--- src/rtl/midi_pkg.sv ---
// Shared MIDI parameter definitions used by both the transmit block and the decoder.
// Holds the parameter index enum, note numbers and the index-to-message mapping helpers.
package midi_pkg;

    localparam logic [3:0] MIDI_NOTE_ON = 4'h9;
    localparam int         NUM_PARAMS   = 9;

    typedef enum logic [3:0] {
        MODE_A  = 4'd0,
        MODE_B  = 4'd1,
        ATTACK  = 4'd2,
        DECAY   = 4'd3,
        SUSTAIN = 4'd4,
        RELEASE = 4'd5,
        VOLUME  = 4'd6,
        DETUNE  = 4'd7,
        TEMPO   = 4'd8
    } param_idx_t;

    localparam logic [6:0] NOTE_MODE_A  = 7'd104;
    localparam logic [6:0] NOTE_MODE_B  = 7'd115;
    localparam logic [6:0] NOTE_ATTACK  = 7'd24;
    localparam logic [6:0] NOTE_DECAY   = 7'd25;
    localparam logic [6:0] NOTE_SUSTAIN = 7'd26;
    localparam logic [6:0] NOTE_RELEASE = 7'd27;
    localparam logic [6:0] NOTE_VOLUME  = 7'd28;
    localparam logic [6:0] NOTE_DETUNE  = 7'd22;
    localparam logic [6:0] NOTE_TEMPO   = 7'd21;

    function automatic logic [6:0] note_of(input logic [3:0] idx);
        logic [6:0] note;
        case (param_idx_t'(idx))
            MODE_A:  note = NOTE_MODE_A;
            MODE_B:  note = NOTE_MODE_B;
            ATTACK:  note = NOTE_ATTACK;
            DECAY:   note = NOTE_DECAY;
            SUSTAIN: note = NOTE_SUSTAIN;
            RELEASE: note = NOTE_RELEASE;
            VOLUME:  note = NOTE_VOLUME;
            DETUNE:  note = NOTE_DETUNE;
            TEMPO:   note = NOTE_TEMPO;
            default: note = 7'd0;
        endcase
        return note;
    endfunction

    // Receivers ignore velocity 0 on the mode selects, so those always go out at full velocity.
    function automatic logic [6:0] velocity_of(input logic [3:0] idx, input logic [6:0] value);
        return (idx == 4'(MODE_A) || idx == 4'(MODE_B)) ? 7'd127 : value;
    endfunction

endpackage

--- src/rtl/uart_tx_byte.sv ---
// 8N1 UART byte serialiser; a start on the same edge as done chains frames with no idle gap.
module uart_tx_byte #(
    parameter int BIT_CYC = 1600
) (
    input  logic       clk,
    input  logic       rst_n,
    input  logic       start,
    input  logic [7:0] data,
    output logic       tx,
    output logic       done
);

    localparam int CW = (BIT_CYC > 2) ? $clog2(BIT_CYC) : 1;

    generate
        if (BIT_CYC < 2) begin : g_bit_cyc_check
            $error("uart_tx_byte: BIT_CYC must be at least 2");
        end
    endgenerate

    logic          r_tx;
    logic          r_active;
    logic [CW-1:0] r_cyc;
    logic [3:0]    r_bit;
    logic [7:0]    r_shift;
    logic          w_bit_end;

    assign w_bit_end = r_active && (r_cyc == CW'(BIT_CYC - 1));
    assign done      = w_bit_end && (r_bit == 4'd9);
    assign tx        = r_tx;

    // r_bit: 0 = start bit, 1..8 = data LSB first, 9 = stop bit
    always_ff @(posedge clk) begin
        if (!rst_n) begin
            r_tx     <= 1'b1;
            r_active <= 1'b0;
            r_cyc    <= '0;
            r_bit    <= 4'd0;
            r_shift  <= 8'd0;
        end else if (start) begin
            r_tx     <= 1'b0;
            r_active <= 1'b1;
            r_cyc    <= '0;
            r_bit    <= 4'd0;
            r_shift  <= data;
        end else if (w_bit_end) begin
            r_cyc <= '0;
            if (r_bit == 4'd9) begin
                r_active <= 1'b0;
                r_tx     <= 1'b1;
            end else begin
                r_bit <= r_bit + 4'd1;
                if (r_bit == 4'd8) begin
                    r_tx <= 1'b1;
                end else begin
                    r_tx    <= r_shift[0];
                    r_shift <= {1'b0, r_shift[7:1]};
                end
            end
        end else if (r_active) begin
            r_cyc <= r_cyc + 1'b1;
        end
    end

endmodule

--- src/rtl/midi_param_tx.sv ---
// Parameter update to MIDI Note On transmitter: handshake, index mapping and 3-byte sequencing.
module midi_param_tx
    import midi_pkg::*;
#(
    parameter int         CLK_HZ  = 50_000_000,
    parameter int         BAUD    = 31_250,
    parameter logic [3:0] CHANNEL = 4'd0
) (
    input  logic       clk,
    input  logic       rst_n,
    input  logic       req_valid,
    output logic       req_ready,
    input  logic [3:0] req_idx,
    input  logic [6:0] req_value,
    output logic       tx,
    output logic       busy,
    output logic       err
);

    localparam int         BIT_CYC = CLK_HZ / BAUD;
    localparam logic [7:0] STATUS  = {MIDI_NOTE_ON, CHANNEL};

    typedef enum logic {IDLE, SEND} state_t;

    state_t     r_state, w_state_next;
    logic [1:0] r_byte_cnt, w_byte_cnt_next;
    logic [6:0] r_note;
    logic [6:0] r_vel;
    logic       r_err;
    logic       r_live;
    logic       w_accept;
    logic       w_idx_ok;
    logic       w_start;
    logic [7:0] w_data;
    logic       w_done;

    assign req_ready = r_live && (r_state == IDLE);
    assign w_accept  = req_valid && req_ready;
    assign w_idx_ok  = (req_idx < 4'(NUM_PARAMS));
    assign busy      = (r_state != IDLE);
    assign err       = r_err;

    // The status byte is constant, so the first frame starts on the acceptance edge itself.
    always_comb begin
        w_state_next    = r_state;
        w_byte_cnt_next = r_byte_cnt;
        w_start         = 1'b0;
        w_data          = STATUS;
        case (r_state)
            IDLE: begin
                if (w_accept && w_idx_ok) begin
                    w_state_next    = SEND;
                    w_byte_cnt_next = 2'd0;
                    w_start         = 1'b1;
                end
            end
            SEND: begin
                if (w_done) begin
                    if (r_byte_cnt == 2'd2) begin
                        w_state_next = IDLE;
                    end else begin
                        w_byte_cnt_next = r_byte_cnt + 2'd1;
                        w_start         = 1'b1;
                        w_data          = (r_byte_cnt == 2'd0) ? {1'b0, r_note} : {1'b0, r_vel};
                    end
                end
            end
            default: w_state_next = IDLE;
        endcase
    end

    always_ff @(posedge clk) begin
        if (!rst_n) begin
            r_state    <= IDLE;
            r_byte_cnt <= 2'd0;
            r_note     <= 7'd0;
            r_vel      <= 7'd0;
            r_err      <= 1'b0;
            r_live     <= 1'b0;
        end else begin
            r_state    <= w_state_next;
            r_byte_cnt <= w_byte_cnt_next;
            r_live     <= 1'b1;
            r_err      <= w_accept && !w_idx_ok;
            if (w_accept) begin
                r_note <= note_of(req_idx);
                r_vel  <= velocity_of(req_idx, req_value);
            end
        end
    end

    uart_tx_byte #(
        .BIT_CYC (BIT_CYC)
    ) u_uart (
        .clk   (clk),
        .rst_n (rst_n),
        .start (w_start),
        .data  (w_data),
        .tx    (tx),
        .done  (w_done)
    );

endmodule

--- config.mk ---
export PLATFORM = ihp-sg13g2
export DESIGN_NAME = midi_param_tx
export DESIGN_NICKNAME = d
export VERILOG_FILES = /design/src/rtl/midi_pkg.sv /design/src/rtl/uart_tx_byte.sv /design/src/rtl/midi_param_tx.sv
export SDC_FILE = /design/constraint.sdc
export NUM_CORES = 1
export LEC_CHECK = 0
export BUFFER_PORTS_ARGS = -buffer_cell sg13g2_buf_2
export CAP_MARGIN = 20
export CORE_MARGIN = 20
export CORE_UTILIZATION = 30
export DETAILED_ROUTE_END_ITERATION = 8
export GPL_TIMING_DRIVEN = 0
export PLACE_DENSITY = 0.44
export SLEW_MARGIN = 40
export SYNTH_ARGS = -nofsm -noshare
export SYNTH_HDL_FRONTEND = slang
export SYNTH_SLANG_ARGS = --single-unit
--- constraint.sdc ---
create_clock -name clk -period 1.35 [get_ports clk]
set_input_delay 0.0675 -clock clk [delete_from_list [all_inputs] [get_ports clk]]
set_output_delay 0.0675 -clock clk [all_outputs]
set_load 0.02 [all_outputs]
# [Yosys cells after proc, flatten, opt, wreduce, memory -nomap -nowiden]
# Memory sizes are Yosys's and may differ from the RTL's. A register that Yosys moved wholly into a read port is not among the register bits.
# Index checks and enable logic that the tools add are counted.
[word_totals] rom_bits=112 mem_count=1 reg_bits=37 word_cells=74 in_bits=14
[memory_table] memory="(no name shown)" depth=16 word_bits=7 read_ports=1 rd_ports_with_merged_regs=1 write_ports=0 line_no="midi_pkg.sv:32" text="case (param_idx_t'(idx))"
[classes] n_mux=27 n_bitwise=3 reduce_logical=19 n_addsub=3 n_eq_ne=10 magnitude_cmp=1
[op_table] op="$mux W8" n=7
[op_table] op="$mux W7" n=2
[op_table] op="$mux W1" n=12
[op_table] op="$add A11 B1 Y11 const B" n=1
[op_table] op="$eq A11 B11 Y1 const B" n=1
[op_table] op="$eq A4 B4 Y1 const B" n=2
[op_table] op="$ne A2 B1 Y1 const B" n=4
[op_table] op="$logic_and A1 B1 Y1" n=6
[op_table] op="$mux W2" n=3
[op_table] op="$reduce_and A3 Y1" n=2
[op_table] op="$add A4 B1 Y4 const B" n=1
[op_table] op="$eq A4 B1 Y1 const B" n=1
[op_table] op="$logic_not A4 Y1" n=1
[op_table] op="$lt A4 B4 Y1 const B" n=1
[op_table] op="$pmux W1 S2" n=2
[op_table] op="$pmux W2 S2" n=1
[op_table] op="$reduce_and A2 Y1" n=2
[op_table] op="$reduce_bool A2 Y1" n=2
[op_table] op="$not A1 Y1" n=3
[op_table] op="$reduce_or A3 Y1" n=1
[op_table] op="$add A2 B1 Y2 const B" n=1
[op_table] op="$eq A2 B2 Y1 const B" n=1
[op_table] op="$logic_not A1 Y1" n=2
[op_table] op="$logic_not A2 Y1" n=1
[op_table] op="3 further kinds" n=3

# [Logic depth before layout (Yosys ltp)]
# Gate-level depths: netlist (run 1).
[depth] depth_word=8 ltp_mapped=7 ltp_nobuf=5

# [Modules after synthesis]
# A second synthesis (run 1) with hierarchy kept.
[unflattened] hier_cells=269 area_unflattened_um2=4260.0
[modules_own_cells] module="uart_tx_byte" cells_per_inst=146 area_each_um2=2400.5 seq_area_each_um2=1224.7 instances=1
[modules_own_cells] module="midi_param_tx" cells_per_inst=123 area_each_um2=1859.5 seq_area_each_um2=881.8 instances=1

# [Worst setup path after synthesis (run 1)]
# No wires, ideal clock.
[synth_timing] path_kind="reg2reg" startpoint="register u_uart.r_active" endpoint="register u_uart.r_bit[3]" setup_time_ps=127 path_stages_with_launch=7 arrival_ps=1077 path_slack_ps=146 cell_sequence="dfrbpq_1 -> and4_2 -> and4_1 -> buf_8 -> nand4_1 -> mux2_1 -> nor3_2"
[synth_between] elab_chain_len=5 word_cells_on_any_way=6
[synth_rtl] item="start: declaration" line_no="uart_tx_byte.sv:22" text="logic r_active;"
[synth_rtl] item="start signal: assignment" line_no="uart_tx_byte.sv:36" text="r_active <= 1'b0;"
[synth_rtl] item="start signal: assignment" line_no="uart_tx_byte.sv:42" text="r_active <= 1'b1;"
[synth_rtl] item="start signal: assignment" line_no="uart_tx_byte.sv:49" text="r_active <= 1'b0;"
[synth_rtl] item="$logic_and A1 B1 Y1 *" line_no="uart_tx_byte.sv:28" text="assign w_bit_end = r_active && (r_cyc == CW'(BIT_CYC - 1));"
[synth_rtl] item="$logic_and A1 B1 Y1" line_no="uart_tx_byte.sv:29" text="assign done = w_bit_end && (r_bit == 4'd9);"
[synth_rtl] item="$mux W1" line_no="midi_param_tx.sv:58" text="if (w_done) begin"
[synth_rtl] item="$pmux W1 S2" line_no="midi_param_tx.sv:49" text="case (r_state)"
[synth_rtl] item="$reduce_or A2 Y1 (no line)"
[synth_rtl] item="end signal: assignment" line_no="uart_tx_byte.sv:52" text="r_bit <= r_bit + 4'd1;"
[synth_rtl] item="end: declaration" line_no="uart_tx_byte.sv:24" text="logic [3:0] r_bit;"
# Mark *: on every way between the ends. The rest lies on a longest branch, timed or not.
# A chain may end at the register's enable or synchronous reset.

# [Worst setup path after layout (run 1)]
[layout_timing] startpoint="register u_uart.r_cyc[1]" endpoint="register u_uart.r_shift[3]"
[layout_between] elab_chain_len=7 word_cells_on_any_way=12
[layout_rtl] item="start: declaration" line_no="uart_tx_byte.sv:23" text="logic [CW-1:0] r_cyc;"
[layout_rtl] item="start signal: assignment" line_no="uart_tx_byte.sv:61" text="r_cyc <= r_cyc + 1'b1;"
[layout_rtl] item="$eq A11 B11 Y1 *" line_no="uart_tx_byte.sv:28"
[layout_rtl] item="$logic_and A1 B1 Y1 *" line_no="uart_tx_byte.sv:28"
[layout_rtl] item="$logic_and A1 B1 Y1" line_no="uart_tx_byte.sv:29"
[layout_rtl] item="$mux W1" line_no="midi_param_tx.sv:58"
[layout_rtl] item="$pmux W1 S2" line_no="midi_param_tx.sv:49"
[layout_rtl] item="$ne A2 B1 Y1 (no line) / $reduce_bool A2 Y1 (equally long branches)"
[layout_rtl] item="$reduce_and A3 Y1 (no line)"
[layout_rtl] item="end signal: assignment" line_no="uart_tx_byte.sv:45" text="r_shift <= data;"
[layout_rtl] item="end signal: assignment" line_no="uart_tx_byte.sv:57" text="r_shift <= {1'b0, r_shift[7:1]};"
[layout_rtl] item="end: declaration" line_no="uart_tx_byte.sv:25" text="logic [7:0] r_shift;"
# Marks and branches as above.

==> results of run 1 <==
## metrics by stage
| step | TNS [ns] | area [um2] | setup slack, ns | std cells |
|---|---|---|---|---|
| global route | -0.0453 | 5240 | -0.0169 | 352 |
| floorplan | 0 | 4430 | 0.146 | 288 |
| finish | 0 | 5240 | 0.0750 | 352 |
| CTS | 0 | 5070 | 0.00738 | 345 |
| global placement | -0.266 | 4580 | -0.0489 | 305 |
| detailed placement | -7.77 | 4680 | -0.422 | 318 |
## power groups by stage
stage / logic (W) / registers, W / clock network, W
global route: 0.000185 / 0.00179 / 0.000648
CTS: 0.000164 / 0.00179 / 0.000594
global placement: 0.000139 / 0.00181 / 0
finish: 0.000165 / 0.00179 / 0.000577
floorplan: 0.0000903 / 0.00181 / 0
detailed placement: 0.000145 / 0.00181 / 0
## cell families after synthesis
kind of cell | Yosys count
AO/OA/AOI/OAI | 59
multiplexers | 3
flip-flops | 43
AND/OR/NAND/NOR | 102
buffers and inverters | 25
other | 1
XOR/XNOR | 13
## sequential cells by signal (all words and copies together), names as in the netlist, 2 cells and up
register and flops:
u_uart.r_cyc 11, u_uart.r_shift 8, r_vel 7, r_note 6, u_uart.r_bit 4, r_byte_cnt 2
## layout by cell type (no fill, tap or decap), types with 8 or more instances in the layout
cell and instances:
buf_1 24, nand3_1 9, buf_4 12, nor3_1 14
nor2_1 29, o21ai_1 16, inv_1 18, a21oi_1 20
dlygate4sd3_1 8, a221oi_1 13, buf_2 20, tiehi 43
dfrbpq_1 39, xor2_1 8
## tightest hold or removal path, stage by stage
cell and delay, ns:
buf_2 0.09, nor3_1 0.06, a21oi_1 0.04, nor2_1 0.03
## layout make-up
cell class | instances | area (um2)
Fill cell | 873 | 7990
Sequential cell | 43 | 2110
Multi-Input combinational cell | 177 | 1840
Timing Repair Buffer | 52 | 631
Tie cell | 43 | 312
Clock buffer | 9 | 131
Buffer | 10 | 107
Inverter | 13 | 70.8
Clock inverter | 5 | 27.2
## repair_timing
action / 4_1_cts / 5_1_grt
hold buffers: 8 / 0
setup buffers: 7 / 7
endpoints found under the setup margin: 28 / 25
gates resized for setup: 20 / 11
pin swaps: 5 / 7
endpoints found under the hold margin: 8 / 0
## layer usage
layer	wire [um]	vias up	share of wire, %	GRT usage [%]
Metal4	107	0	1.3	0
Metal3	3890	24	48	8.32
Metal1	-	1079	-	-
Metal5	0	-	0	0
Metal2	4150	875	51	10.9
## worst paths after layout
path | startpoint | endpoint | slack, ns | depth (start not counted)
max | u_uart.r_cyc[1] | u_uart.r_shift[3] | 0.08 | 8
max reg2reg | u_uart.r_cyc[1] | u_uart.r_shift[3] | 0.08 | 8
min reg2reg | r_note[3] | r_note[3] | 0.31 | 2
min | req_idx[3] | r_note[1] | 0.09 | 4
==> insert_results.sql, run 1 <==
INSERT INTO impl_metrics (metric_group, metric, value, unit) VALUES
('outcome', 'status', 'completed', ''),
('logic_synthesis', 'synth-compound-area-share', '15.3', '%'),
('setup_path', 'timing.critical_path.buf_inv', '3', ''),
('logic_synthesis', 'ys_warn_count', '1', ''),
('setup_path', 'cp.arrival', '1.36', 'ns'),
('drt', 'drt_first_iter_violations', '74', ''),
('global_route', 'grt_pass1_wl', '12800', 'um'),
('clocking', 'numClockSinks', '43', ''),
('setup_path', 'timing.critical_path.fanout_max', '8', ''),
('timing', 'crit_share_post_route', '94.4', '%'),
('logic_synthesis', 'leading_cell_type_by_number_of_instances_after_synthesis', 'dfrbpq_1', ''),
('finish', 'drive_above_1_share', '14.8', '%'),
('timing', 'report.final.hold_viol_count', '0', ''),
('timing', 'worst-slew-pin-transition', '0.445', 'ns'),
('logic_synthesis', 'synthXorXnorAreaFrac', '4.57', '%'),
('drt', 'vias_per_cell', '5.62', ''),
('pwr', 'power_per_cell_area', '484', 'nW/um2'),
('logic_synthesis', 'netlist_top_cells_area', 'dfrbpq_1 51%, nor2_1 5.3%, a221oi_1 4.6%, a21oi_1 4.4%, o21ai_1 3.5%', ''),
('global_route', 'globalRoute.totalOverflow', '0', ''),
('drt', 'wirelength', '8150', 'um'),
('setup_path', 'worst_path_max_delay_cell', 'dfrbpq_2', ''),
('pwr', 'sw_frac_of_total', '17.1', '%'),
('die', 'tapCellCount', '0', ''),
('logic_synthesis', 'ys_seq_elements', '43', ''),
('finish', 'finish.utilization', '39.6', '%'),
('drt', 'drt_drc_violations_left', '0', ''),
('pwr', 'total_net_switching_power', '0.000432', 'W'),
('pwr', 'internal_cell_power', '0.00210', 'W'),
('clocking', 'clk-insertion-delay-late', '0.24', 'ns'),
('die', 'die_y', '157', 'um'),
('global_route', 'grt_usage', '4.73', '%'),
('global_route', 'grt_start_max_net_pins', '9', ''),
('timing', 'timing.final.crit_period', '1.27', 'ns'),
('drt', 'detail_route.wl_per_cell', '23.1', 'um'),
('clocking', 'cts_tree', 'done', ''),
('clocking', 'post_cts_clock_slew_at_the_launch_and_capture_registers_of_the_worst_setup_and_hold_paths', '0.05', 'ns'),
('hold_path', 'timing.hold.worst.class', 'primary input to flop', ''),
('pwr', 'share_seq_of_total_power', '70.7', '%'),
('die', 'starting_density', '31.2', '%'),
('setup_path', 'worst_ep_required_time', '1.44', 'ns'),
('finish', 'layout.nets', '363', ''),
('clocking', 'clock_path_buffers', '2', ''),
('timing', 'number_of_failing_setup_endpoints_in_the_final_timing_report', '0', ''),
('logic_synthesis', 'yosys_most_used_dff', 'dfrbpq_1', ''),
('timing', 'final_max_slew_viol_count', '0', ''),
('setup_path', 'crit_path_cell_trace', 'and4_2 > and4_1 > and2_2 > buf_8 > buf_8 > buf_16 > a221oi_1 > a221oi_1', ''),
('clocking', 'htree_num_levels', '3', ''),
('place', 'final_wtd_congestion', '0.483', ''),
('logic_synthesis', 'synth.lib_cells_used.distinct', '34', ''),
('logic_synthesis', 'area_share_of_the_leading_cell_type_in_the_synthesized_netlist', '51.1', '%'),
('finish', 'syn_to_layout_area_delta', '26.9', '%'),
('clocking', 'ctsRootBufferMaster', 'buf_4', ''),
('setup_path', 'worstSetupPathType', 'flop to flop', ''),
('timing', 'skew', '0.00775', 'ns'),
('finish', 'diodes', '0', ''),
('logic_synthesis', 'synth_area_per_cell', '16.8', 'um2'),
('setup_path', 'start_kind', 'flop', ''),
('logic_synthesis', 'synth_top_area_cell', 'dfrbpq_1', ''),
('timing', 'grt_setup_unrepaired', 'true', ''),
('pwr', 'power.combinational.fraction', '6.5', '%'),
('pwr', 'static-leakage-power', '516', 'nW'),
('die', 'num_rows', '30', ''),
('global_route', 'antenna_found_initial', '0', ''),
('pwr', 'vdd_ir_drop_max', '6800', 'uV'),
('logic_synthesis', 'synth_seq_area_share', '51.1', '%'),
('timing', 'fanout_violations', '0', ''),
('logic_synthesis', 'synth_commonest_cells', '43 x dfrbpq_1, 30 x nor2_1, 20 x a21oi_1, 16 x o21ai_1, 15 x nor3_1', ''),
('timing', 'worst_hold_slack', '0.0852', 'ns'),
('setup_path', 'path_delay_family', 'simple AND/OR/NAND/NOR gates', ''),
('setup_path', 'cpPeakStageDelay', '0.19', 'ns'),
('die', 'floorplan.die_area', '24700', 'um2');
No activity file was read; power rests on OpenSTA's default activity.
==> run 2, diff against run 1 <==
CORE_MARGIN = 17   (was 20)
==> insert_results.sql, run 2 (synthesis results as in run 1) <==
INSERT INTO impl_metrics (metric_group, metric, value, unit) VALUES
('finish', 'fin_area', '5270', 'um2'),
('finish', 'finish.utilization', '39.8', '%'),
('die', 'die_width', '151', 'um'),
('drt', 'drt-pass1-iter-count', '4', ''),
('clocking', 'cts_tree', 'done', ''),
('pwr', 'total_power', '0.00253', 'W'),
('die', 'num_rows', '30', ''),
('flow_run', 'cap_violations', '0', ''),
('timing', 'finalSetupTns', '0', 'ns'),
('drt', 'wl_metal3', '3980', 'um'),
('drt', 'vias', '2035', ''),
('finish', 'registers.top_by_ff_count', 'u_uart.r_cyc', ''),
('setup_path', 'crit_path_cell_trace', 'and4_2 > and4_1 > and2_2 > buf_8 > buf_1 > nand3b_1 > a221oi_1', ''),
('die', 'num_io_pins', '18', ''),
('outcome', 'status', 'completed', ''),
('timing', 'skew', '0.00550', 'ns'),
('timing', 'number_of_failing_setup_endpoints_in_the_final_timing_report', '0', ''),
('finish', 'top_regs', 'u_uart.r_cyc x11, u_uart.r_shift x8, r_vel x7', ''),
('finish', 'largest_reg_flops', '11', ''),
('setup_path', 'cpPeakStageDelay', '0.19', 'ns'),
('drt', 'postRouteAntennaNets', '0', ''),
('pwr', 'power_per_cell_area', '479', 'nW/um2'),
('hold_path', 'timing.hold.worst.class', 'primary input to flop', ''),
('timing', 'final_max_slew_viol_count', '0', ''),
('global_route', 'antenna_found_initial', '0', ''),
('timing', 'fmax', '789', 'MHz'),
('drt', 'wl_metal2', '4200', 'um'),
('setup_path', 'start_kind', 'flop', ''),
('die', 'die_y', '151', 'um'),
('clocking', 'htree_num_levels', '3', ''),
('die', 'placeableCoreArea', '13200', 'um2'),
('die', 'tapCellCount', '0', ''),
('timing', 'tightest_slew_margin_relative_to_the_limit', '86.0', '%'),
('global_route', 'globalRoute.totalOverflow', '0', ''),
('clocking', 'clk-insertion-delay-late', '0.23', 'ns'),
('timing', 'fanout_violations', '0', ''),
('finish', 'nFillCells', '878', ''),
('global_route', 'grt_pass1_wl', '13300', 'um'),
('global_route', 'grt_start_max_net_pins', '9', ''),
('timing', 'report.final.hold_viol_count', '0', ''),
('setup_path', 'timing.critical_path.fanout_max', '7', ''),
('setup_path', 'worstSetupPathType', 'flop to flop', ''),
('setup_path', 'ff2ff_setup_slack', '0.08', 'ns'),
('global_route', 'grt_pass1_vias', '2169', ''),
('drt', 'drt_first_iter_violations', '85', ''),
('place', 'port_buffers', '17', ''),
('timing', 'worst_hold_slack', '0.0935', 'ns'),
('timing', 'crit_share_post_route', '93.9', '%'),
('finish', 'diodes', '0', ''),
('drt', 'vias_per_cell', '5.64', ''),
('clocking', 'tritoncts.num_buffers', '9', ''),
('finish', 'layout.nets', '372', ''),
('drt', 'detail_route.wl_per_cell', '23.0', 'um'),
('finish', 'layout_commonest_cell', 'tiehi', ''),
('timing', 'grt_setup_unrepaired', 'true', ''),
('global_route', 'grt_usage', '5.15', '%'),
('drt', 'wirelength', '8310', 'um'),
('pwr', 'vdd_ir_drop_max', '3070', 'uV'),
('finish', 'drive_above_1_share', '14.7', '%'),
('clocking', 'numClockSinks', '43', ''),
('drt', 'wl_metal4', '134', 'um'),
('drt', 'drt_drc_violations_left', '0', ''),
('setup_path', 'worst_ep_required_time', '1.45', 'ns'),
('place', 'dp_hpwl', '5990', 'um'),
('clocking', 'clock_path_buffers', '2', ''),
('clocking', 'ctsRootBufferMaster', 'buf_4', ''),
('finish', 'syn_to_layout_area_delta', '27.7', '%'),
('timing', 'timing.final.crit_period', '1.27', 'ns'),
('pwr', 'static-leakage-power', '513', 'nW'),
('place', 'final_wtd_congestion', '0.501', ''),
('die', 'floorplan.die_area', '22900', 'um2'),
('finish', 'layout_common_cells', '43 x tiehi, 40 x dfrbpq_1, 32 x buf_1', ''),
('place', 'detailed_place.area', '4680', 'um2'),
('setup_path', 'worst_path_max_delay_cell', 'dfrbpq_2', ''),
('timing', 'worst-slew-pin-transition', '0.350', 'ns'),
('setup_path', 'worstSetupEndpointType', 'flop', ''),
('die', 'starting_density', '31.2', '%'),
('clocking', 'post_cts_clock_slew_at_the_launch_and_capture_registers_of_the_worst_setup_and_hold_paths', '0.05', 'ns'),
('setup_path', 'cp.arrival', '1.36', 'ns');
==> run 2: changes by cell type in the layout (fill, tap and decap cells not counted), sizes merged <==
cell  before  now
buf       63   72
==> run 2: final timing paths <==
path                                     endpoint             from  cells past startpoint
worst min register to register          r_note[3]        r_note[3]                      2
worst min-delay path                    r_note[1]       req_idx[3]                      4
worst max register to register  u_uart.r_shift[0]  u_uart.r_cyc[1]                      7
worst max-delay path            u_uart.r_shift[0]  u_uart.r_cyc[1]                      7
==> run 2: final cells by class <==
type | instances | area [um2] | share of cell area [%]
Sequential cell | 43 | 2110 | 40.1
Multi-Input combinational cell | 177 | 1850 | 35.1
Timing Repair Buffer | 61 | 659 | 12.5
Tie cell | 43 | 312 | 5.92
Clock buffer | 9 | 131 | 2.48
Buffer | 10 | 107 | 2.03
Inverter | 13 | 70.8 | 1.34
Clock inverter | 5 | 27.2 | 0.517
==> run 2: stage by stage <==
stage / setup WS [ns] / std cells
finish: 0.0819 / 361
floorplan: 0.146 / 288
global placement: -0.0575 / 305
detailed placement: -0.426 / 318
CTS: 0.00580 / 346
global route: -0.0187 / 361
==> run 2: layer usage <==
layer,track usage [%],share of wire (%)
Metal4,0.0792,1.6
Metal5,0,0
Metal2,11.8,51
Metal3,9.05,48
==> run 2: report_power, final <==
part	internal, W	total [W]	switching (W)
Sequential	0.00177	0.00179	0.0000181
Combinational	0.0000731	0.000170	0.0000971
Clock	0.000256	0.000565	0.000308
==> run 2: worst max-delay path: cells and delay by family (launching register included) <==
kind	cells	cell delay (ns)
and+or+nand+nor	4	0.61
AOI/OAI and AO/OA	1	0.15
buffers and inverters	2	0.17
DFF	1	0.19
==> run 2: repair_timing <==
action | CTS | global route
endpoints found under the setup margin | 28 | 25
hold buffers | 8 | 0
setup buffers | 8 | 16
resized for setup | 19 | 10
hold endpoints to repair | 8 | 0
pin swaps | 4 | 10
==> run 3, diff against run 2 <==
BUFFER_PORTS_ARGS = -buffer_cell sg13g2_buf_1   (was -buffer_cell sg13g2_buf_2)
==> insert_results.sql, run 3 (synthesis results as in run 1) <==
INSERT INTO impl_metrics (metric_group, metric, value, unit) VALUES
('global_route', 'global_route.usage.metal2', '11.7', '%'),
('finish', 'drive_above_1_share', '10.1', '%'),
('clocking', 'post_cts_clock_slew_at_the_launch_and_capture_registers_of_the_worst_setup_and_hold_paths', '0.05', 'ns'),
('die', 'floorplan.die_area', '22900', 'um2'),
('place', 'port_buffers', '17', ''),
('drt', 'drt-pass1-iter-count', '4', ''),
('finish', 'multiInputGateArea', '1850', 'um2'),
('finish', 'nFillCells', '855', ''),
('pwr', 'static-leakage-power', '517', 'nW'),
('timing', 'number_of_failing_setup_endpoints_in_the_final_timing_report', '0', ''),
('finish', 'area.sequential', '2110', 'um2'),
('timing', 'skew', '0.00989', 'ns'),
('finish', 'layout_common_cells', '45 x buf_1, 43 x tiehi, 39 x dfrbpq_1', ''),
('die', 'num_io_pins', '18', ''),
('finish', 'layout.nets', '368', ''),
('clocking', 'tritoncts.num_buffers', '9', ''),
('setup_path', 'cpPeakStageDelay', '0.20', 'ns'),
('clocking', 'htree_num_levels', '3', ''),
('pwr', 'power_per_cell_area', '477', 'nW/um2'),
('global_route', 'grt_start_max_net_pins', '9', ''),
('drt', 'vias', '2030', ''),
('setup_path', 'worst_ep_required_time', '1.45', 'ns'),
('finish', 'syn_to_layout_area_delta', '28.2', '%'),
('timing', 'fmax', '781', 'MHz'),
('setup_path', 'cp.arrival', '1.39', 'ns'),
('timing', 'timing.final.crit_period', '1.28', 'ns'),
('finish', 'layout_commonest_cell', 'buf_1', ''),
('die', 'placeableCoreArea', '13200', 'um2'),
('global_route', 'grt_usage', '5.05', '%'),
('drt', 'wirelength', '8340', 'um'),
('global_route', 'globalRoute.totalOverflow', '0', ''),
('finish', 'instances_no_fill', '357', ''),
('drt', 'postRouteAntennaNets', '0', ''),
('global_route', 'grt_pass1_vias', '2121', ''),
('setup_path', 'worstSetupPathType', 'flop to flop', ''),
('finish', 'diodes', '0', ''),
('clocking', 'cts_tree', 'done', ''),
('finish', 'top_regs', 'u_uart.r_cyc x11, u_uart.r_shift x8, r_vel x7', ''),
('finish', 'largest_reg_flops', '11', ''),
('place', 'dp_hpwl', '6030', 'um'),
('setup_path', 'worstSetupEndpointType', 'flop', ''),
('drt', 'vias_per_cell', '5.69', ''),
('clocking', 'numClockSinks', '43', ''),
('setup_path', 'crit_path_cell_trace', 'and4_2 > and4_1 > buf_8 > buf_16 > nand2_2 > buf_4 > or4_1 > a21oi_1', ''),
('global_route', 'antenna_found_initial', '0', ''),
('global_route', 'globalRoutemetal4Util', '0.198', '%'),
('pwr', 'vdd_ir_drop_max', '5890', 'uV'),
('timing', 'grt_setup_unrepaired', 'true', ''),
('die', 'tapCellCount', '0', ''),
('timing', 'final_max_slew_viol_count', '0', ''),
('global_route', 'groute.layer.metal3.usage', '8.63', '%'),
('clocking', 'clock_path_buffers', '2', ''),
('clocking', 'clk-insertion-delay-late', '0.24', 'ns'),
('setup_path', 'timing.critical_path.fanout_max', '8', ''),
('timing', 'tightest_slew_margin_relative_to_the_limit', '83.9', '%'),
('outcome', 'status', 'completed', ''),
('finish', 'fin_area', '5290', 'um2'),
('place', 'detailed_place.area', '4650', 'um2'),
('place', 'final_wtd_congestion', '0.501', ''),
('finish', 'registers.top_by_ff_count', 'u_uart.r_cyc', ''),
('drt', 'drt_drc_violations_left', '0', ''),
('timing', 'crit_share_post_route', '94.9', '%'),
('drt', 'detail_route.wl_per_cell', '23.4', 'um'),
('timing', 'report.final.hold_viol_count', '0', ''),
('timing', 'worst-slew-pin-transition', '0.404', 'ns'),
('die', 'die_y', '151', 'um'),
('setup_path', 'worst_path_max_delay_cell', 'or4_1', ''),
('global_route', 'grt_pass1_wl', '13000', 'um'),
('drt', 'drt_first_iter_violations', '87', ''),
('setup_path', 'start_kind', 'flop', ''),
('die', 'num_rows', '30', ''),
('timing', 'fanout_violations', '0', ''),
('clocking', 'ctsRootBufferMaster', 'buf_4', ''),
('hold_path', 'timing.hold.worst.class', 'primary input to flop', ''),
('flow_run', 'cap_violations', '0', ''),
('die', 'die_width', '151', 'um'),
('die', 'starting_density', '31.2', '%'),
('place', 'dp.cells', '318', ''),
('global_route', 'grt_busiest_layer', 'Metal2', '');
## run 3: path summary, 6_finish.rpt
check	depth (start not counted)	slack, ns	endpoint	from
setup / recovery	8	0.07	u_uart.r_bit[1]	u_uart.r_cyc[2]
hold / removal	4	0.13	r_vel[0]	req_valid
setup reg to reg	8	0.07	u_uart.r_bit[1]	u_uart.r_cyc[2]
hold reg to reg	2	0.30	r_note[3]	r_note[3]
## run 3: report_power, final
part	internal (W)	total, W	switching, W
sequential	0.00177	0.00179	0.0000177
combinational	0.0000677	0.000163	0.0000956
clock	0.000256	0.000568	0.000312
total	0.00210	0.00252	0.000425
## run 3: area by class of cell
type,instances,share of cell area (%)
clock inverter,5,0.515
inverter,13,1.34
multi-input combinational,177,35.0
sequential,43,40.0
clock buffer,9,2.47
timing repair buffer,56,12.0
buffer,11,2.88
tie,43,5.90
## run 3: worst max-delay path: cells and delay by family, from the launching register on
family          cells  cell delay, ns
buf+inv             3            0.28
compound gates      1            0.08
simple gates        4            0.60
flops               1            0.19
## run 3: per-layer routing
metal   wire length (um)  up-vias
Metal5                37        -
Metal4               187        4
Metal3              3990       30
Metal2              4130      910
Metal1                 -     1086
## run 3: metrics by stage
stage,power [W],hold slack [ns],worst slack [ns],util [%],setup TNS [ns]
after floorplan,0.00190,0.0997,0.146,-,0
after CTS,0.00255,0.119,0.00425,38.2,0
after detailed placement,0.00195,0.190,-0.422,35.1,-7.98
final,0.00252,0.130,0.0695,40.0,0
after global routing,0.00262,0.125,-0.0370,40.0,-0.194
after global placement,0.00195,0.176,-0.0609,34.4,-0.350
## run 3: timing repair
item                       CTS  global route
setup endpoints to repair   28            26
hold buffers                 8             0
hold endpoints to repair     8             0
pin swaps                    6             7
resized for setup           19            13
setup buffers                7            11
cloned                       0             0
